This design was run with modified .lib files in place of the original ASAP7 PDK's. Gate delays, capacitances and power were changed (see the excerpt below), so these are not the results of the original ASAP7. The PDK's .lef, .gds and wire RC files are unchanged.

File: src/rtl/mu0_control_unit.sv
// ============================================================================
// mu0_control_unit : MU0 fetch/execute sequencer with wait states, watchdog,
//                    halt and retired-instruction counter.   Rev 1.0
// ============================================================================
`default_nettype none

module mu0_control_unit #(
  parameter int COUNT_W    = 16,
  parameter int WAIT_LIMIT = 15
) (
  input  logic               Clk,
  input  logic               Reset,
  input  logic [3:0]         F,
  input  logic               N,
  input  logic               Z,
  input  logic               Mem_Ready,
  output logic               X_sel,
  output logic               Y_sel,
  output logic               Addr_sel,
  output logic               PC_En,
  output logic               IR_En,
  output logic               Acc_En,
  output logic [1:0]         M,
  output logic               Rd,
  output logic               Wr,
  output logic               Halted,
  output logic               Bus_Err,
  output logic [COUNT_W-1:0] Instr_Count
);

  typedef enum logic [1:0] {
    S_FETCH = 2'd0,
    S_EXEC  = 2'd1,
    S_HALT  = 2'd2
  } state_t;

  localparam logic [7:0] WAIT_MAX = 8'(WAIT_LIMIT);

  state_t               state_q, state_d;
  logic [7:0]           wait_q, wait_d;
  logic                 bus_err_q, bus_err_d;
  logic [COUNT_W-1:0]   count_q, count_d;

  logic                 w_access;
  logic                 w_pc_en, w_ir_en, w_acc_en, w_rd, w_wr;

  always_ff @(posedge Clk) begin
    if (Reset) begin
      state_q   <= S_FETCH;
      wait_q    <= 8'd0;
      bus_err_q <= 1'b0;
      count_q   <= '0;
    end else begin
      state_q   <= state_d;
      wait_q    <= wait_d;
      bus_err_q <= bus_err_d;
      count_q   <= count_d;
    end
  end

  always_comb begin
    X_sel     = 1'b0;
    Y_sel     = 1'b0;
    Addr_sel  = 1'b0;
    M         = 2'b00;
    Halted    = 1'b0;
    w_pc_en   = 1'b0;
    w_ir_en   = 1'b0;
    w_acc_en  = 1'b0;
    w_rd      = 1'b0;
    w_wr      = 1'b0;
    w_access  = 1'b0;
    state_d   = state_q;
    wait_d    = wait_q;
    bus_err_d = bus_err_q;
    count_d   = count_q;

    case (state_q)
      S_FETCH: begin
        w_access = 1'b1;
        w_rd     = 1'b1;
        X_sel    = 1'b1;
        M        = 2'b10;
        w_ir_en  = Mem_Ready;
        w_pc_en  = Mem_Ready;
      end
      S_EXEC: begin
        if (F[3:2] == 2'b00) begin
          w_access = 1'b1;
          Addr_sel = 1'b1;
          case (F[1:0])
            2'd0: begin
              w_rd     = 1'b1;
              w_acc_en = Mem_Ready;
            end
            2'd1: w_wr = 1'b1;
            2'd2: begin
              w_rd     = 1'b1;
              M        = 2'b01;
              w_acc_en = Mem_Ready;
            end
            default: begin
              w_rd     = 1'b1;
              M        = 2'b11;
              w_acc_en = Mem_Ready;
            end
          endcase
        end else begin
          // Single-cycle opcodes retire unconditionally, taken jump or not.
          case (F)
            4'h4: begin
              Y_sel   = 1'b1;
              w_pc_en = 1'b1;
            end
            4'h5: begin
              Y_sel   = 1'b1;
              w_pc_en = ~N;
            end
            4'h6: begin
              Y_sel   = 1'b1;
              w_pc_en = ~Z;
            end
            default: ;
          endcase
          state_d = (F == 4'h7) ? S_HALT : S_FETCH;
          wait_d  = 8'd0;
          count_d = count_q + 1'b1;
        end
      end
      S_HALT:  Halted = 1'b1;
      default: state_d = S_FETCH;
    endcase

    // Completion wins over timeout when both land on the same cycle.
    if (w_access) begin
      if (Mem_Ready) begin
        wait_d = 8'd0;
        if (state_q == S_FETCH) begin
          state_d = S_EXEC;
        end else begin
          state_d = S_FETCH;
          count_d = count_q + 1'b1;
        end
      end else if (wait_q == WAIT_MAX) begin
        state_d   = S_HALT;
        bus_err_d = 1'b1;
        wait_d    = 8'd0;
      end else begin
        wait_d = wait_q + 8'd1;
      end
    end
  end

  assign PC_En       = w_pc_en  & ~Reset;
  assign IR_En       = w_ir_en  & ~Reset;
  assign Acc_En      = w_acc_en & ~Reset;
  assign Rd          = w_rd     & ~Reset;
  assign Wr          = w_wr     & ~Reset;
  assign Bus_Err     = bus_err_q;
  assign Instr_Count = count_q;

endmodule

`default_nettype wire

File: config.mk
export PLATFORM = asap7
export DESIGN_NAME = mu0_control_unit
export DESIGN_NICKNAME = d
export VERILOG_FILES = /design/src/rtl/mu0_control_unit.sv
export SDC_FILE = /design/constraint.sdc
export NUM_CORES = 1
export LEC_CHECK = 0
export BC_NLDM_LIB_FILES = /design/modified/asap7sc7p5t_AO_RVT_FF_nldm_211120.lib /design/modified/asap7sc7p5t_INVBUF_RVT_FF_nldm_220122.lib /design/modified/asap7sc7p5t_OA_RVT_FF_nldm_211120.lib /design/modified/asap7sc7p5t_SIMPLE_RVT_FF_nldm_211120.lib /design/modified/asap7sc7p5t_SEQ_RVT_FF_nldm_220123.lib
export BUFFER_PORTS_ARGS = -buffer_cell BUFx2_ASAP7_75t_R
export CAP_MARGIN = 40
export CORE_ASPECT_RATIO = 1.75
export CORE_MARGIN = 1.5
export CORE_UTILIZATION = 47
export CORNER = BC
export DETAILED_ROUTE_END_ITERATION = 12
export PLACE_DENSITY_LB_ADDON = 0.2
export REMOVE_ABC_BUFFERS = 1
export SLEW_MARGIN = 20
export SYNTH_ARGS = -nofsm -noshare
export SYNTH_HDL_FRONTEND = slang
export SYNTH_SLANG_ARGS = --single-unit
File: constraint.sdc
# times in ps, capacitances in fF
create_clock -name Clk -period 435 [get_ports Clk]
set_input_delay 21.75 -clock Clk [delete_from_list [all_inputs] [get_ports Clk]]
set_output_delay 21.75 -clock Clk [all_outputs]
set_load 1 [all_outputs]
File: asap7_excerpts/config.mk
# Some lines of asap7/config.mk
# A value set with ?= is a default, which the design's own settings replace.
export DONT_USE_CELLS          = *x1p*_ASAP7* *xp*_ASAP7*
export DONT_USE_CELLS          += SDF* ICG*
export IO_PLACER_H             ?= M4
export IO_PLACER_V             ?= M5
export MIN_ROUTING_LAYER       ?= M2
export MIN_CLK_ROUTING_LAYER   ?= M4
export MAX_ROUTING_LAYER       ?= M7
File: asap7_excerpts/tech.lef
# Some lines of asap7/lef/asap7_tech_1x_201209.lef
LAYER M2
  TYPE ROUTING ;
  DIRECTION HORIZONTAL ;
  WIDTH 0.018 ;
  PITCH 0.045 0.036 ;
END M2
LAYER M3
  TYPE ROUTING ;
  DIRECTION VERTICAL ;
  PITCH 0.036 ;
  WIDTH 0.018 ;
END M3
LAYER M4
  TYPE ROUTING ;
  DIRECTION HORIZONTAL ;
  PITCH 0.048 ;
  WIDTH 0.024 ;
END M4
LAYER M5
  TYPE ROUTING ;
  DIRECTION VERTICAL ;
  PITCH 0.048 ;
  WIDTH 0.024 ;
END M5
LAYER M6
  TYPE ROUTING ;
  DIRECTION HORIZONTAL ;
  PITCH 0.064 ;
  WIDTH 0.032 ;
END M6
LAYER M7
  TYPE ROUTING ;
  DIRECTION VERTICAL ;
  PITCH 0.064 ;
  WIDTH 0.032 ;
  TYPE ROUTING ;
  DIRECTION VERTICAL ;
END M7
# Some lines of asap7/lef/asap7sc7p5t_28_R_1x_220121a.lef
SITE asap7sc7p5t
  CLASS CORE ;
  SIZE 0.054 BY 0.270 ;
END asap7sc7p5t
File: asap7_excerpts/setRC.tcl
# Some lines of asap7/setRC.tcl
# kohm/um and fF/um, for estimates until the routed wires are extracted.
set_layer_rc -layer M2 -resistance 4.62311E-02 -capacitance 1.84542E-01
set_layer_rc -layer M3 -resistance 3.63251E-02 -capacitance 1.53955E-01
set_layer_rc -layer M4 -resistance 2.03083E-02 -capacitance 1.89434E-01
set_layer_rc -layer M5 -resistance 1.93005E-02 -capacitance 1.71593E-01
set_layer_rc -layer M6 -resistance 1.18619E-02 -capacitance 1.76146E-01
set_layer_rc -layer M7 -resistance 1.25311E-02 -capacitance 1.47030E-01
set_wire_rc -signal -resistance 3.23151E-02 -capacitance 1.73323E-01
set_wire_rc -clock -resistance 5.13971E-02 -capacitance 1.44549E-01
File: asap7_excerpts/modified/cells.lib
/* Modified .lib (not the original ASAP7 values) */
/* An excerpt, not the whole library; the values are the modified ones that the flow read. It holds,
   for a selection of cell families, the type with the most total area after synthesis of run 1.
   Some cells of the worst setup path after layout of run 1 are included. Delay tables are given for
   some arcs of that path, cut to the rows and columns near its slews and loads. Where several
   tables fit an arc's edges, the slowest sets its delay; tables that set no delay on this path are
   left out. Further tables are examples, with their first few index points only. All files have the
   units and conditions of the first. Everything else is left out. */
/* /design/modified/asap7sc7p5t_AO_RVT_FF_nldm_211120.lib (modified) */
library (asap7sc7p5t_AO_RVT_FF_nldm_211120) {
  delay_model : table_lookup;
  capacitive_load_unit (1,ff);
  leakage_power_unit : "1pW";
  time_unit : "1ps";
  voltage_unit : "1V";
  nom_voltage : 0.77;
  lu_table_template (delay_template_7x7_x1) {
    variable_1 : input_net_transition;
    variable_2 : total_output_net_capacitance;
  }
  cell (AO21x1_ASAP7_75t_R) {
    area : 0.08748;
    leakage_power () {
      value : 55.7703;
    }
    pin (Y) {
      direction : output;
      function : "(A1 * A2) + (B)";
      timing () {
        related_pin : "A1";
        timing_sense : positive_unate;
        timing_type : combinational;
        cell_rise (delay_template_7x7_x1) {
          index_1 ("5, 10, 20");
          index_2 ("0.72, 1.44, 2.88");
          values ( \
            "11.3211, 13.4096, 17.1504", \
            "12.1272, 14.2191, 17.9549", \
            "13.4618, 15.592, 19.3676" \
          );
        }
      }
    }
    pin (A1) {
      direction : input;
      capacitance : 0.644808;
      rise_capacitance : 0.644808;
      fall_capacitance : 0.636061;
    }
    pin (A2) {
      direction : input;
      capacitance : 0.65954;
      rise_capacitance : 0.65954;
      fall_capacitance : 0.659361;
    }
    pin (B) {
      direction : input;
      capacitance : 0.659842;
      rise_capacitance : 0.651891;
      fall_capacitance : 0.659842;
    }
  }
}
/* /design/modified/asap7sc7p5t_INVBUF_RVT_FF_nldm_220122.lib (modified) */
library (asap7sc7p5t_INVBUF_RVT_FF_nldm_211120) {
  lu_table_template (delay_template_7x7_x1) {
    variable_1 : input_net_transition;
    variable_2 : total_output_net_capacitance;
  }
  power_lut_template (power_template_7x7_x1) {
    variable_1 : input_transition_time;
    variable_2 : total_output_net_capacitance;
  }
  cell (BUFx2_ASAP7_75t_R) {
    area : 0.0729;
    leakage_power () {
      value : 84.3692;
    }
    pin (Y) {
      direction : output;
      function : "A";
      timing () {
        related_pin : "A";
        timing_sense : positive_unate;
        timing_type : combinational;
        cell_fall (delay_template_7x7_x1) {
          index_1 ("5, 10, 20");
          index_2 ("1.44, 2.88");
          values ( \
            "9.91237, 11.5481", \
            "11.1244, 12.7614", \
            "13.4374, 15.0808" \
          );
        }
      }
    }
    pin (A) {
      direction : input;
      capacitance : 0.478945;
      rise_capacitance : 0.478945;
      fall_capacitance : 0.478666;
    }
  }
  cell (INVx1_ASAP7_75t_R) {
    area : 0.04374;
    leakage_power () {
      value : 14.6773;
    }
    pin (Y) {
      direction : output;
      function : "!A";
      timing () {
        related_pin : "A";
        timing_sense : negative_unate;
        timing_type : combinational;
        cell_fall (delay_template_7x7_x1) {
          index_1 ("10, 20, 40, 80");
          index_2 ("1.44, 2.88");
          values ( \
            "5.00013, 7.16291", \
            "6.40093, 9.04611", \
            "8.20052, 11.7774", \
            "10.4107, 15.1332" \
          );
        }
      }
      internal_power () {
        related_pin : "A";
        rise_power (power_template_7x7_x1) {
          index_1 ("5, 10");
          index_2 ("0.72, 1.44, 2.88");
          values ( \
            "0.113963, 0.117372, 0.120168", \
            "0.109727, 0.111778, 0.113854" \
          );
        }
      }
    }
    pin (A) {
      direction : input;
      capacitance : 0.574321;
      rise_capacitance : 0.57429;
      fall_capacitance : 0.574321;
    }
  }
}
/* /design/modified/asap7sc7p5t_OA_RVT_FF_nldm_211120.lib (modified) */
library (asap7sc7p5t_OA_RVT_FF_nldm_211120) {
  lu_table_template (delay_template_7x7_x1) {
    variable_1 : input_net_transition;
    variable_2 : total_output_net_capacitance;
  }
  cell (OA211x2_ASAP7_75t_R) {
    area : 0.11664;
    pin (Y) {
      direction : output;
      function : "(A1 * B * C) + (A2 * B * C)";
      timing () {
        related_pin : "B";
        timing_sense : positive_unate;
        timing_type : combinational;
        when : "(A1 * A2 * C)";
        cell_fall (delay_template_7x7_x1) {
          index_1 ("5, 10");
          index_2 ("1.44, 2.88");
          values ( \
            "27.3609, 30.4413", \
            "29.0553, 32.1322" \
          );
        }
      }
    }
    pin (A1) {
      direction : input;
      capacitance : 0.497873;
      rise_capacitance : 0.493708;
      fall_capacitance : 0.497873;
    }
    pin (A2) {
      direction : input;
      capacitance : 0.524785;
      rise_capacitance : 0.524462;
      fall_capacitance : 0.524785;
    }
    pin (B) {
      direction : input;
      capacitance : 0.402056;
      rise_capacitance : 0.402056;
      fall_capacitance : 0.395868;
    }
    pin (C) {
      direction : input;
      capacitance : 0.41148;
      rise_capacitance : 0.41148;
      fall_capacitance : 0.404011;
    }
  }
  cell (OAI21x1_ASAP7_75t_R) {
    area : 0.11664;
    leakage_power () {
      value : 46.703;
    }
    pin (Y) {
      direction : output;
      function : "(!A1 * !A2) + (!B)";
    }
    pin (A1) {
      direction : input;
      capacitance : 1.14007;
      rise_capacitance : 1.14007;
      fall_capacitance : 1.12693;
    }
    pin (A2) {
      direction : input;
      capacitance : 0.992606;
      rise_capacitance : 0.991401;
      fall_capacitance : 0.992606;
    }
    pin (B) {
      direction : input;
      capacitance : 1.26858;
      rise_capacitance : 1.26801;
      fall_capacitance : 1.26858;
    }
  }
}
/* /design/modified/asap7sc7p5t_SIMPLE_RVT_FF_nldm_211120.lib (modified) */
library (asap7sc7p5t_SIMPLE_RVT_FF_nldm_250407) {
  lu_table_template (delay_template_7x7) {
    variable_1 : input_net_transition;
    variable_2 : total_output_net_capacitance;
  }
  power_lut_template (power_template_7x7) {
    variable_1 : input_transition_time;
    variable_2 : total_output_net_capacitance;
  }
  cell (AND2x2_ASAP7_75t_R) {
    area : 0.08748;
    pin (Y) {
      direction : output;
      function : "(A * B)";
      timing () {
        related_pin : "B";
        timing_sense : positive_unate;
        timing_type : combinational;
        cell_fall (delay_template_7x7) {
          index_1 ("5, 10, 20, 40");
          index_2 ("1.44, 2.88");
          values ( \
            "12.1186, 14.0702", \
            "13.5472, 15.499", \
            "16.3296, 18.268", \
            "20.5143, 22.5753" \
          );
        }
      }
    }
    pin (A) {
      direction : input;
      capacitance : 0.627735;
      rise_capacitance : 0.627735;
      fall_capacitance : 0.615202;
    }
    pin (B) {
      direction : input;
      capacitance : 0.640482;
      rise_capacitance : 0.639514;
      fall_capacitance : 0.640482;
    }
  }
  cell (AND3x1_ASAP7_75t_R) {
    area : 0.08748;
    cell_leakage_power : 32.886;
    leakage_power () {
      value : 32.886;
    }
    pin (Y) {
      direction : output;
      function : "(A * B * C)";
      internal_power () {
        related_pin : "C";
        rise_power (power_template_7x7) {
          index_1 ("5, 10");
          index_2 ("0.72, 1.44, 2.88");
          values ( \
            "0.459899, 0.472388, 0.487459", \
            "0.446338, 0.458692, 0.47381" \
          );
        }
      }
    }
    pin (A) {
      direction : input;
      capacitance : 0.725187;
      rise_capacitance : 0.724188;
      fall_capacitance : 0.725187;
    }
    pin (B) {
      direction : input;
      capacitance : 0.679816;
      rise_capacitance : 0.679816;
      fall_capacitance : 0.667416;
    }
    pin (C) {
      direction : input;
      capacitance : 0.716413;
      rise_capacitance : 0.716413;
      fall_capacitance : 0.703161;
    }
  }
  cell (NAND2x1_ASAP7_75t_R) {
    area : 0.08748;
    cell_leakage_power : 39.4323;
    leakage_power () {
      value : 39.4323;
    }
    pin (Y) {
      direction : output;
      function : "(!A) + (!B)";
      timing () {
        related_pin : "A";
        timing_sense : negative_unate;
        timing_type : combinational;
        cell_rise (delay_template_7x7) {
          index_1 ("5, 10");
          index_2 ("1.44, 2.88");
          values ( \
            "9.0742, 12.6938", \
            "10.6096, 14.2539" \
          );
        }
      }
    }
    pin (A) {
      direction : input;
      capacitance : 1.08977;
      rise_capacitance : 1.08977;
      fall_capacitance : 1.05576;
    }
    pin (B) {
      direction : input;
      capacitance : 1.09136;
      rise_capacitance : 1.08973;
      fall_capacitance : 1.09136;
    }
  }
  cell (NOR2x1_ASAP7_75t_R) {
    area : 0.08748;
    cell_leakage_power : 22.4777;
    leakage_power () {
      value : 22.4777;
    }
    pin (Y) {
      direction : output;
      function : "(!A * !B)";
      timing () {
        related_pin : "A";
        timing_sense : negative_unate;
        timing_type : combinational;
        cell_rise (delay_template_7x7) {
          index_1 ("5, 10, 20");
          index_2 ("0.72, 1.44, 2.88");
          values ( \
            "4.32459, 5.52863, 7.88357", \
            "5.10138, 6.34385, 8.71057", \
            "6.10214, 7.5835, 10.2133" \
          );
        }
      }
    }
    pin (A) {
      direction : input;
      capacitance : 1.18749;
      rise_capacitance : 1.1475;
      fall_capacitance : 1.18749;
    }
    pin (B) {
      direction : input;
      capacitance : 1.20357;
      rise_capacitance : 1.20357;
      fall_capacitance : 1.20143;
    }
  }
  cell (OR4x1_ASAP7_75t_R) {
    area : 0.10206;
    cell_leakage_power : 45.0715;
    leakage_power () {
      value : 45.0715;
    }
    pin (Y) {
      direction : output;
      function : "(A) + (B) + (C) + (D)";
      timing () {
        related_pin : "A";
        timing_sense : positive_unate;
        timing_type : combinational;
        cell_rise (delay_template_7x7) {
          index_1 ("5, 10");
          index_2 ("0.72, 1.44, 2.88");
          values ( \
            "8.9615, 10.8118, 14.2819", \
            "10.2419, 12.0945, 15.5747" \
          );
        }
      }
    }
    pin (A) {
      direction : input;
      capacitance : 0.532113;
      rise_capacitance : 0.532113;
      fall_capacitance : 0.530858;
    }
    pin (B) {
      direction : input;
      capacitance : 0.497052;
      rise_capacitance : 0.487737;
      fall_capacitance : 0.497052;
    }
    pin (C) {
      direction : input;
      capacitance : 0.495991;
      rise_capacitance : 0.485729;
      fall_capacitance : 0.495991;
    }
    pin (D) {
      direction : input;
      capacitance : 0.510659;
      rise_capacitance : 0.499503;
      fall_capacitance : 0.510659;
    }
  }
  cell (XOR2x2_ASAP7_75t_R) {
    area : 0.16038;
    cell_leakage_power : 115.136;
    leakage_power () {
      value : 115.136;
    }
    pin (Y) {
      direction : output;
      function : "(A * !B) + (!A * B)";
      timing () {
        related_pin : "A";
        timing_sense : non_unate;
        timing_type : combinational;
        cell_rise (delay_template_7x7) {
          index_1 ("5, 10, 20");
          index_2 ("1.44, 2.88");
          values ( \
            "18.3073, 20.3562", \
            "19.4702, 21.5224", \
            "21.4927, 23.5466" \
          );
        }
      }
    }
    pin (A) {
      direction : input;
      capacitance : 1.19499;
      rise_capacitance : 1.10246;
      fall_capacitance : 1.19499;
    }
    pin (B) {
      direction : input;
      capacitance : 1.29809;
      rise_capacitance : 1.29809;
      fall_capacitance : 1.29024;
    }
  }
}
/* /design/modified/asap7sc7p5t_SEQ_RVT_FF_nldm_220123.lib (modified) */
library (asap7sc7p5t_SEQ_RVT_FF_nldm_220123) {
  lu_table_template (delay_template_7x7) {
    variable_1 : input_net_transition;
    variable_2 : total_output_net_capacitance;
  }
  power_lut_template (passive_power_template_7x1) {
    variable_1 : input_transition_time;
  }
  cell (DFFHQNx1_ASAP7_75t_R) {
    area : 0.2916;
    leakage_power () {
      value : 67.8141;
    }
    pin (QN) {
      direction : output;
      function : "IQN";
      timing () {
        related_pin : "CLK";
        timing_sense : non_unate;
        timing_type : rising_edge;
        cell_rise (delay_template_7x7) {
          index_1 ("10, 20, 40, 80");
          index_2 ("5.76, 11.52, 23.04");
          values ( \
            "59.5944, 77.4824, 111.525", \
            "62.4835, 80.3553, 114.408", \
            "66.6374, 84.509, 118.567", \
            "72.0428, 89.903, 123.974" \
          );
        }
      }
    }
    pin (CLK) {
      direction : input;
      capacitance : 0.428048;
      rise_capacitance : 0.424308;
      fall_capacitance : 0.428048;
      internal_power () {
        when : "(!D * !QN)";
        fall_power (passive_power_template_7x1) {
          index_1 ("5, 10, 20");
          values ( \
            "0.715339, 0.709565, 0.704426" \
          );
        }
      }
    }
    pin (D) {
      direction : input;
      capacitance : 0.509507;
      rise_capacitance : 0.509507;
      fall_capacitance : 0.50779;
    }
    ff (IQN,IQNN) {
      clocked_on : "CLK";
      next_state : "!D";
    }
  }
}
(results with the modified .lib)
# Cells and area after synthesis of run 1, for the excerpt's cell types
# cell count total_area_um2
set synth_cells_by_type {}
lappend synth_cells_by_type {DFFHQNx1 27 7.873}
lappend synth_cells_by_type {INVx1 33 1.443}
lappend synth_cells_by_type {AND3x1 12 1.050}
lappend synth_cells_by_type {BUFx2 12 0.875}
lappend synth_cells_by_type {NOR2x1 10 0.875}
lappend synth_cells_by_type {AO21x1 9 0.787}
lappend synth_cells_by_type {OR4x1 7 0.714}
lappend synth_cells_by_type {NAND2x1 8 0.700}
lappend synth_cells_by_type {OAI21x1 6 0.700}
lappend synth_cells_by_type {OA211x2 5 0.583}
lappend synth_cells_by_type {AND2x2 5 0.437}
lappend synth_cells_by_type {XOR2x2 2 0.321}
lappend synth_cells_by_type {{other types (16)} 47 5.657}
lappend synth_cells_by_type {{all cells} 183 22.016}

# Cell delays on the worst setup path of the routed design of run 1
# Loads are pin plus wire capacitance. Wire resistance can move a delay away from a plain table lookup.
dict set report layout_path_start {
  path_type {register to output}
  launch_clock_arrival_ps 25.7
}
# cell arc edges wire_delay_in_ps in_slew_ps load_fF cell_delay_ps
set layout_arcs {}
lappend layout_arcs {DFFHQNx1 {CLK to QN} {rise to rise} 0.0 21.0 6.65 65.3}
lappend layout_arcs {INVx1 {A to Y} {rise to fall} 0.6 54.1 2.60 12.1}
lappend layout_arcs {AND2x2 {B to Y} {fall to fall} 0.2 15.8 2.64 16.7}
lappend layout_arcs {NAND2x1 {A to Y} {fall to rise} 0.2 9.8 1.84 11.5}
lappend layout_arcs {INVx1 {A to Y} {rise to fall} 0.1 15.2 2.69 7.7}
lappend layout_arcs {AND2x2 {B to Y} {fall to fall} 0.2 10.7 1.93 14.4}
lappend layout_arcs {OA211x2 {B to Y} {fall to fall} 0.1 9.3 0.58 27.0}
lappend layout_arcs {BUFx2 {A to Y} {fall to fall} 0.0 9.6 1.41 10.9}
dict set report layout_path_end {
  t_arrival_ps 192.7
  required_ps 413.3
  slack_ps 220.5
}

(results with the modified .lib)
==> reports/metrics.cfg, run 1 <==
[routing]
drcViolationCount=0
vias=1677
wl_m2_microns=154
vias_per_cell=6.05
dr_wl_m4_microns=44
wire_per_inst_microns=1.57
drt-pass1-iter-count=2
wl_microns=434
drtIter0Drc=18
m3WireLength_microns=227
ant_nets=0

[clocking]
holdBufCountCts=0
cts_htree_levels=1
cts.clk_slew.worst_paths_ps=23
cts_tree=done
clkSinkCount=27
clk_latency_ps=27
cts_resized=0
cts_inserted_buffers=3
cts_setup_buffers=0
cts_max_path_buffers=2
ctsRootBufferMaster=BUFx2

[global_routing]
grt_start_max_net_pins=28
grt_overflow_total=0
grt_pass1_wl_microns=733
grt_pass1_vias=1626
track_usage_pct=5.41

[timing]
maxSlewViolCount=0
finClkSkew_ps=2.92
period_share_pct=49.3
layout_min_cycle_time_ps=214
tightest_slew_ps=88.9
grt_setup_unrepaired=no
hold_viol=0
setup_viol=0
maxSlewHeadroom_pct=72.2
fmax_mhz=4660
finalSetupTns_ps=0

[worst_setup_path]
arrival_ps=193
cp_max_fo=9
worstSetupStartpointType=flop
criticalPathCategory=flop to output pin
endpoint_kind=output pin
cp.required_ps=413

[logic_synthesis]
ys_seq_elements=27
syn_inst=183
synth_cell_types=28
synth_ff_type=DFFHQNx1
ys_warn_count=1
syn_area_sq_um=22.0
seq_area_frac_synth_pct=35.8
async_flop_share_pct=0
syn_area_per_cell_sq_um=0.120

[place]
dpl_cell_area_sq_um=25.7
gp_congestion=0.620
placement.io_buffers=36
placed_cells=273
dp_hpwl_microns=346

[finish]
layout_commonest_cell=BUFx2
layout-drive-gt1-share_pct=33.6
area_growth_pct=17.9
stdcell_count=277
antenna_cells=0
final_core_util_pct=56.8
final_cell_area_sq_um=26.0
layout_common_cells=39 x BUFx2, 33 x INVx1, 27 x DFFHQNx1
nNetsFinal=221

[hold_path]
min_path_type=primary input to flop

[floorplan]
die_w_microns=8.17
die-area_sq_um=98.5
initial_core_util_pct=48.2
core_sq_um=45.7
rows=33
die_y_microns=12.1
ios=37

[power_and_ir_drop]
max-vdd-ir-drop_uv=2350
leakage_nw=8.86
power_uw=146
powerDensity_nw_per_um2=5600

[run]
drv_cap=0

[status]
status=finished clean

==> metrics by stage <==
| stage | setup slack (ps) | hold slack, ps |
|---|---|---|
| global route | 213 | 2.71 |
| floorplan | 261 | 15.0 |
| detailed placement | 249 | 33.2 |
| finish | 221 | 2.65 |
| global placement | 253 | 33.0 |
| CTS | 222 | 1.35 |
==> where the power goes <==
group	leakage, nW	internal [mW]	total [mW]	switching [mW]
Clock	0.141	0.00881	0.0335	0.0247
Sequential	2.00	0.0925	0.0941	0.00160
Combinational	6.72	0.00737	0.0179	0.0105
==> flip-flops by register name, summed over array words and instances, names as in the netlist <==
name / count
Instr_Count: 16
Bus_Err: 1
wait_q: 8
state_q: 2
==> final timing paths <==
path / from / endpoint / slack (ps) / depth (start not counted)
setup / recovery: state_q[0] / Acc_En / 221 / 7
hold / removal: Reset / Bus_Err / 3 / 2
setup reg to reg: state_q[1] / Instr_Count[13] / 253 / 4
hold reg to reg: Bus_Err / Bus_Err / 40 / 1
==> layer usage <==
layer / global-route usage (%) / vias to the layer above / share of wire [%]
M1: - / 690 / -
M2: 10.3 / 884 / 35
M3: 11.8 / 87 / 52
M4: 2.65 / 16 / 10
M5: 1.33 / 0 / 1.8
M6: 0 / 0 / 0
M7: 0 / - / 0
==> worst max-delay path: stages, from the launching register on <==
cell      delay [ps]
DFFHQNx1          65
INVx1             12
AND2x2            17
NAND2x1           12
INVx1              8
AND2x2            14
OA211x2           27
BUFx2             11
==> Yosys cell counts, drive strengths merged, types with 6 or more instances <==
master	n	area share, %
OA21	6	2.8
OAI21	6	3.2
OR3	8	3.4
OR4	11	5.4
NAND2	8	3.2
NOR2	10	4.0
INV	33	6.6
AO21	9	3.6
BUF	12	4.0
AND3	12	4.8
DFFHQN	27	36
==> logic make-up after synthesis <==
family                 Yosys count  share of synthesized area [%]
flip-flops                      27                           35.8
AND/OR/NAND/NOR                 70                           31.4
AO/OA/AOI/OAI                   39                           20.9
buffers and inverters           45                           10.5
XOR/XNOR                         2                           1.46
==> area by class of cell <==
| type | instances | area, sq um |
|---|---|---|
| Timing Repair Buffer | 36 | 2.62 |
| Sequential cell | 27 | 7.87 |
| Inverter | 33 | 1.44 |
| Clock inverter | 1 | 0.0583 |
| Multi-Input combinational cell | 111 | 11.8 |
| Tap cell | 66 | 1.92 |
| Clock buffer | 3 | 0.219 |
| Fill cell | 273 | 19.7 |
No activity file was read; power rests on OpenSTA's default activity.
==> inputs of run 2 (changes only) <==
--- a/config.mk
+++ b/config.mk
@@ -5,6 +5,7 @@
 export SDC_FILE = /design/constraint.sdc
 export NUM_CORES = 1
 export LEC_CHECK = 0
+export ABC_AREA = 1
 export BC_NLDM_LIB_FILES = /design/modified/asap7sc7p5t_AO_RVT_FF_nldm_211120.lib /design/modified/asap7sc7p5t_INVBUF_RVT_FF_nldm_220122.lib /design/modified/asap7sc7p5t_OA_RVT_FF_nldm_211120.lib /design/modified/asap7sc7p5t_SIMPLE_RVT_FF_nldm_211120.lib /design/modified/asap7sc7p5t_SEQ_RVT_FF_nldm_220123.lib
 export BUFFER_PORTS_ARGS = -buffer_cell BUFx2_ASAP7_75t_R
 export CAP_MARGIN = 40
==> constraint.sdc (replaced) <==
# times in ps, capacitances in fF
create_clock -name Clk -period 210 [get_ports Clk]
set_input_delay 10.5 -clock Clk [delete_from_list [all_inputs] [get_ports Clk]]
set_output_delay 10.5 -clock Clk [all_outputs]
set_load 1 [all_outputs]
(results with the modified .lib)
==> run 2 against run 1 <==
Effect of this change:
- count of clock-buffer cells in the layout increased by 1
- die area is 18% higher
- synthesized cell count rose by 36%
- global-route usage decreased by 0.12 points
- non-clock buffer count grew 1
- clock power increased by 120%
- clock skew is 0.71 ps lower
- area after synthesis rose by 27%
- highest routed layer unchanged
==> reports/metrics.cfg, run 2 <==
[clocking]
cts_inserted_buffers=3  ; unchanged
holdBufCountCts=0  ; unchanged
cts_resized=0  ; unchanged
cts_setup_buffers=0  ; unchanged
cts_htree_levels=1  ; unchanged
ctsRootBufferMaster=BUFx2  ; unchanged
cts.clk_slew.worst_paths_ps=21  ; was 23 ps
cts_max_path_buffers=2  ; unchanged
cts_tree=done  ; unchanged
clkSinkCount=27  ; unchanged
clk_latency_ps=26  ; was 27 ps

[routing]
drtIter0Drc=9  ; was 18
wl_m2_microns=156  ; was 154 microns
vias_per_cell=5.16  ; was 6.05
m3WireLength_microns=264  ; was 227 microns
wire_per_inst_microns=1.32  ; was 1.57 microns
wl_microns=466  ; was 434 microns
dr_wl_m4_microns=23  ; was 44 microns
drcViolationCount=0  ; unchanged
ant_nets=0  ; unchanged
vias=1827  ; was 1677
drt-pass1-iter-count=2  ; unchanged

[logic_synthesis]
seq_area_frac_synth_pct=28.2  ; was 35.8%
synth_top_area_share_pct=28.2  ; was 35.8%
synth_ff_type=DFFHQNx1  ; unchanged
ys_seq_elements=27  ; unchanged
syn_area_per_cell_sq_um=0.113  ; was 0.120 sq um
async_flop_share_pct=0  ; unchanged
syn_inst=248  ; was 183
yosys-top-cells-count=58 x NOR2x1, 55 x INVx1, 27 x DFFHQNx1, 16 x NAND2x1, 12 x NOR3x1  ; was 33 x INVx1, 27 x DFFHQNx1, 12 x AND3x1, 12 x BUFx2, 10 x NOR2x1
ys_warn_count=1  ; unchanged
synth.most_common_cell=NOR2x1  ; was INVx1
synthTopCellsByArea=DFFHQNx1 28%, NOR2x1 18%, INVx1 8.6%  ; was DFFHQNx1 36%, INVx1 6.6%, AND3x1 4.8%
synth_cell_types=30  ; was 28
synth_area_leader_cell=DFFHQNx1  ; unchanged
syn_area_sq_um=28.0  ; was 22.0 sq um

[floorplan]
die-area_sq_um=117  ; was 98.5 sq um
core_sq_um=57.7  ; was 45.7 sq um
die_w_microns=8.83  ; was 8.17 microns
die_y_microns=13.2  ; was 12.1 microns
ios=37  ; unchanged
rows=37  ; was 33
initial_core_util_pct=48.4  ; was 48.2%

[timing]
tightest_slew_ps=67.6  ; was 88.9 ps
grt_setup_unrepaired=no  ; unchanged
whs_ps=1.87  ; was 2.65 ps
finClkSkew_ps=2.21  ; was 2.92 ps
maxSlewHeadroom_pct=78.9  ; was 72.2%
maxSlewViolCount=0  ; unchanged
period_share_pct=80.0
fmax_mhz=5950
setup_viol=0  ; unchanged
layout_min_cycle_time_ps=168
finalSetupTns_ps=0  ; unchanged
hold_viol=0  ; unchanged

[global_routing]
grt_overflow_total=0  ; unchanged
track_usage_pct=5.29  ; was 5.41%
grt_start_max_net_pins=17  ; was 28
grt_pass1_wl_microns=817  ; was 733 microns
grt_pass1_vias=1848  ; was 1626

[worst_setup_path]
criticalPathCategory=flop to output pin  ; unchanged
critPathBufInv=4  ; was 3
timing.rr.end=Instr_Count[8]  ; was Instr_Count[13]
worstPathCellList=BUFx3 -> INVx8 -> NOR2x2 -> INVx3 -> NOR2x2 -> OA21x2 -> OA21x2 -> BUFx2  ; was INVx1 -> AND2x2 -> NAND2x1 -> INVx1 -> AND2x2 -> OA211x2 -> BUFx2
worstSetupStartpointType=flop  ; unchanged
rr_worst_depth=7  ; was 4
cp-startpoint=state_q[1]  ; was state_q[0]
cp_top_family=flip-flops  ; unchanged
ff2ff_setup_slack_ps=56  ; was 253 ps
cp_max_fo=10  ; was 9
r2r_start=Instr_Count[1]  ; was state_q[1]
arrival_ps=157  ; was 193 ps
endpoint_kind=output pin  ; unchanged
crit_slowest_cell=DFFHQNx1  ; unchanged
cp.required_ps=200  ; was 413 ps
max_stage_delay_ps=42  ; was 65 ps

[hold_path]
min_path_type=primary input to flop  ; unchanged
holdPathEnd=Instr_Count[13]  ; was Bus_Err
holdPathStages=2  ; unchanged
min-delay-start=Reset  ; unchanged

[place]
dp_hpwl_microns=397  ; was 346 microns
gp_congestion=0.533  ; was 0.620
placement.io_buffers=36  ; unchanged

[finish]
largest_reg_flops=16  ; unchanged
layout_commonest_cell=NOR2x1  ; was BUFx2
area_growth_pct=15.4  ; was 17.9%
layout_common_cells=58 x NOR2x1, 55 x INVx1, 40 x BUFx2  ; was 39 x BUFx2, 33 x INVx1, 27 x DFFHQNx1
layout-drive-gt1-share_pct=28.6  ; was 33.6%
nNetsFinal=290  ; was 221
antenna_cells=0  ; unchanged

[power_and_ir_drop]
leakage_nw=10.1  ; was 8.86 nW
powerDensity_nw_per_um2=9800  ; was 5600 nW/um^2
max-vdd-ir-drop_uv=5710  ; was 2350 uV

[status]
status=finished clean  ; unchanged

[run]
drv_cap=0  ; unchanged

## run 2: changes by cell type after synthesis, sizes merged, moves of 4 or more
cell / previous run / this run
AND4: 5 / 1
AO21: 9 / 3
AOI21: 5 / 9
INV: 33 / 61
NAND2: 8 / 17
NOR2: 10 / 69
NOR3: 1 / 14
OA211: 5 / 0
OR3: 8 / 0
OR4: 11 / 1
OR5: 4 / 0
## run 2: cell families (layout without fill, tap and decap cells)
family	count (synthesis)	count (layout)	synth area share, %
XOR/XNOR	4	4	2.30
flip-flops	27	27	28.2
AO/OA/AOI/OAI	26	26	10.3
AND/OR/NAND/NOR	121	121	45.6
buffers and inverters	70	102	13.6
## run 2: routing by layer
metal / up-vias / track usage (%) / part of all wire [%]
M2: 936 / 9.80 / 33
M6: 0 / 0 / 0
M7: - / 0 / 0
M5: 0 / 1.98 / 4.5
M3: 69 / 12.2 / 57
M4: 28 / 1.34 / 4.9
M1: 794 / - / -
## run 2: worst max-delay path by stage
stage	cells after the start	endpoint
floorplan	11	Instr_Count[2]
global placement	7	Instr_Count[8]
detailed placement	7	Instr_Count[8]
CTS	8	Rd
global route	8	Rd
finish	8	Rd
## run 2: power by group
group	internal, mW	total, mW	switching, mW
Clock	0.0224	0.0725	0.0501
Combinational	0.0160	0.0478	0.0318
Sequential	0.192	0.196	0.00415
## run 2: worst register-to-register path: cells and delay by family, from the launching register on
kind,cells,stage delay (ps)
buffers and inverters,1,8
AND/OR/NAND/NOR,6,79
flip-flops,1,59
## run 2: layout make-up
class | count | area, sq um
Multi-Input combinational cell | 151 | 16.3
Timing Repair Buffer | 37 | 2.71
Tap cell | 74 | 2.16
Fill cell | 350 | 25.5
Sequential cell | 27 | 7.87
Inverter | 61 | 2.93
Clock buffer | 4 | 0.292
## run 2: through the flow
stage / worst slack, ps / total power [mW] / area (sq um) / instances / util, %
after detailed placement: 53.7 / 0.252 / 32.0 / 350 / 55.4
after CTS: 41.9 / 0.318 / 32.3 / 354 / 55.9
after global routing: 36.9 / 0.324 / 32.3 / 354 / 55.9
after floorplan: 52.0 / 0.237 / 27.1 / 239 / -
final: 42.0 / 0.316 / 32.3 / 354 / 55.9
after global placement: 55.8 / 0.252 / 32.0 / 350 / 55.4
==> inputs of run 3 (changes only) <==
==> constraint.sdc (replaced) <==
# times in ps, capacitances in fF
create_clock -name Clk -period 160 [get_ports Clk]
set_input_delay 8 -clock Clk [delete_from_list [all_inputs] [get_ports Clk]]
set_output_delay 8 -clock Clk [all_outputs]
set_load 1 [all_outputs]
(results with the modified .lib)
==> run 3 against run 2 <==
Effect of this change:
- die area did not move
- first-iteration DRC count rose by 100%
- flip-flop and latch count did not move
- combinational power rose by 62%
- global-route usage rose by 0.089 points
- clock power rose by 34%
- sequential share of layout area fell by 1.2 points
- critical path depth fell by 1
- count of clock-buffer cells in the layout did not move
- power rose by 36%
- final area rose by 5.2%
==> reports/metrics.cfg, run 3 (same netlist as run 2, synthesis figures left out) <==
[routing]
vias=1869  ; was 1827
wl_microns=486  ; was 466 microns
m3WireLength_microns=289  ; was 264 microns
ant_nets=0  ; unchanged
drtIter0Drc=18  ; was 9
wire_per_inst_microns=1.31  ; was 1.32 microns
vias_per_cell=5.04  ; was 5.16
drt-pass1-iter-count=2  ; unchanged
dr_wl_m4_microns=17  ; was 23 microns
wl_m2_microns=158  ; was 156 microns
drcViolationCount=0  ; unchanged

[floorplan]
rows=37  ; unchanged
ios=37  ; unchanged
die_y_microns=13.2  ; unchanged
die_w_microns=8.83  ; unchanged
core_sq_um=57.7  ; unchanged
die-area_sq_um=117  ; unchanged
initial_core_util_pct=48.4  ; unchanged

[timing]
whs_ps=0.712  ; was 1.87 ps
hold_viol=0  ; unchanged
tightest_slew_ps=43.2  ; was 67.6 ps
period_share_pct=98.0
fmax_mhz=6380
maxSlewHeadroom_pct=86.5  ; was 78.9%
finClkSkew_ps=2.31  ; was 2.21 ps
maxSlewViolCount=0  ; unchanged
setup_slack_ps=3.22  ; was 42.0 ps
layout_min_cycle_time_ps=157
setup_viol=0  ; unchanged
grt_setup_unrepaired=yes  ; was no
finalSetupTns_ps=0  ; unchanged

[clocking]
ctsRootBufferMaster=BUFx2  ; unchanged
cts_tree=done  ; unchanged
holdBufCountCts=0  ; unchanged
cts.clk_slew.worst_paths_ps=22  ; was 21 ps
cts_max_path_buffers=2  ; unchanged
cts_htree_levels=1  ; unchanged
cts_inserted_buffers=3  ; unchanged
clk_latency_ps=26  ; about the same
clkSinkCount=27  ; unchanged

[place]
gp_congestion=0.521  ; was 0.533
dpl_cell_area_sq_um=32.6  ; was 32.0 sq um
dp_slack_ps=7.68  ; was 53.7 ps
placement.io_buffers=36  ; unchanged
dp_hpwl_microns=417  ; was 397 microns

[worst_setup_path]
worstPathCellList=INVx8 -> NOR2x2 -> INVx3 -> NOR2x2 -> OA21x2 -> OA21x2 -> BUFx2  ; was BUFx3 -> INVx8 -> NOR2x2 -> INVx3 -> NOR2x2 -> OA21x2 -> OA21x2 -> BUFx2
arrival_ps=149  ; was 157 ps
cp.required_ps=152  ; was 200 ps
timing.rr.end=Instr_Count[3]  ; was Instr_Count[8]
cp_max_fo=4  ; was 10
r2r_start=state_q[1]  ; was Instr_Count[1]
ff2ff_setup_slack_ps=9  ; was 56 ps
rr_worst_depth=9  ; was 7
cp_top_family=flip-flops  ; unchanged
max_stage_delay_ps=60  ; was 42 ps
cp-startpoint=state_q[1]  ; unchanged
critPathBufInv=3  ; was 4
criticalPathCategory=flop to output pin  ; unchanged
crit_slowest_cell=DFFHQNx2  ; was DFFHQNx1
worstSetupStartpointType=flop  ; unchanged
endpoint_kind=output pin  ; unchanged

[hold_path]
min_path_type=primary input to flop  ; unchanged
holdPathEnd=Instr_Count[13]  ; unchanged
min-delay-start=Reset  ; unchanged
holdPathStages=3  ; was 2

[finish]
area_growth_pct=21.4  ; was 15.4%
antenna_cells=0  ; unchanged
nNetsFinal=307  ; was 290
layout_commonest_cell=NOR2x1  ; unchanged
layout_common_cells=57 x NOR2x1, 55 x INVx1, 40 x BUFx2  ; was 58 x NOR2x1, 55 x INVx1, 40 x BUFx2
largest_reg_flops=16  ; unchanged
layout-drive-gt1-share_pct=33.7  ; was 28.6%
final_cell_area_sq_um=33.9  ; was 32.3 sq um

[status]
status=finished clean  ; unchanged

[global_routing]
grt_pass1_vias=1935  ; was 1848
grt_overflow_total=0  ; unchanged
grt_start_max_net_pins=15  ; was 17
grt_pass1_wl_microns=831  ; was 817 microns
track_usage_pct=5.38  ; was 5.29%

[power_and_ir_drop]
leakage_nw=12.0  ; was 10.1 nW
max-vdd-ir-drop_uv=8340  ; was 5710 uV
powerDensity_nw_per_um2=12600  ; was 9800 nW/um^2
power_uw=429  ; was 316 uW

[run]
drv_cap=0  ; unchanged

-- run 3: changes by cell type in the layout (fill, tap and decap cells not counted) --
cell | before | now
BUFx3 | 1 | 18
AND3x1 | 11 | 10
NOR2x2 | 11 | 12
DFFHQNx1 | 27 | 26
DFFHQNx2 | 0 | 1
NOR2x1 | 58 | 57
AND3x4 | 0 | 1
-- run 3: metal layers --
layer	part of all wire [%]	GRT usage [%]	vias up
M7	0	0	-
M6	0	0	0
M5	4.3	1.80	0
M4	3.5	1.24	27
M3	59	13.5	49
M2	33	8.91	965
M1	-	-	828
-- run 3: repair_timing --
action	CTS	global route
endpoints found under the setup margin	3	3
setup buffers	3	7
pin swaps	0	0
gates resized for setup	4	0
-- run 3: how the worst max path moves through the flow --
stage                     depth (start not counted)             end  slack, ps
after floorplan                                  11  Instr_Count[2]          2
after global placement                           11  Instr_Count[2]          9
final                                             7              Rd          3
after CTS                                         7              Rd          2
after global routing                              7              Rd         -1
after detailed placement                         11  Instr_Count[2]          8
-- run 3: per-stage QoR --
stage / cells / util (%)
2_1_floorplan: 239 / -
3_3_place_gp: 357 / 56.4
3_5_place_dp: 357 / 56.4
4_1_cts: 364 / 57.7
5_1_grt: 371 / 58.8
6_report: 371 / 58.8
-- run 3: report_power, final --
group	internal [mW]	switching [mW]	total [mW]
combinational	0.0301	0.0474	0.0775
clock	0.0294	0.0681	0.0975
sequential	0.251	0.00265	0.254
-- run 3: final cells by class --
cell class	instances	area, sq um
tap	74	2.16
inverter	61	2.93
clock buffer	4	0.292
fill	357	23.8
multi-input combinational	151	16.5
timing repair buffer	54	4.20
sequential	27	7.89
-- run 3: worst min-delay path: stages --
cell and delay [ps]:
BUFx2 8, BUFx3 17, NOR2x1 7
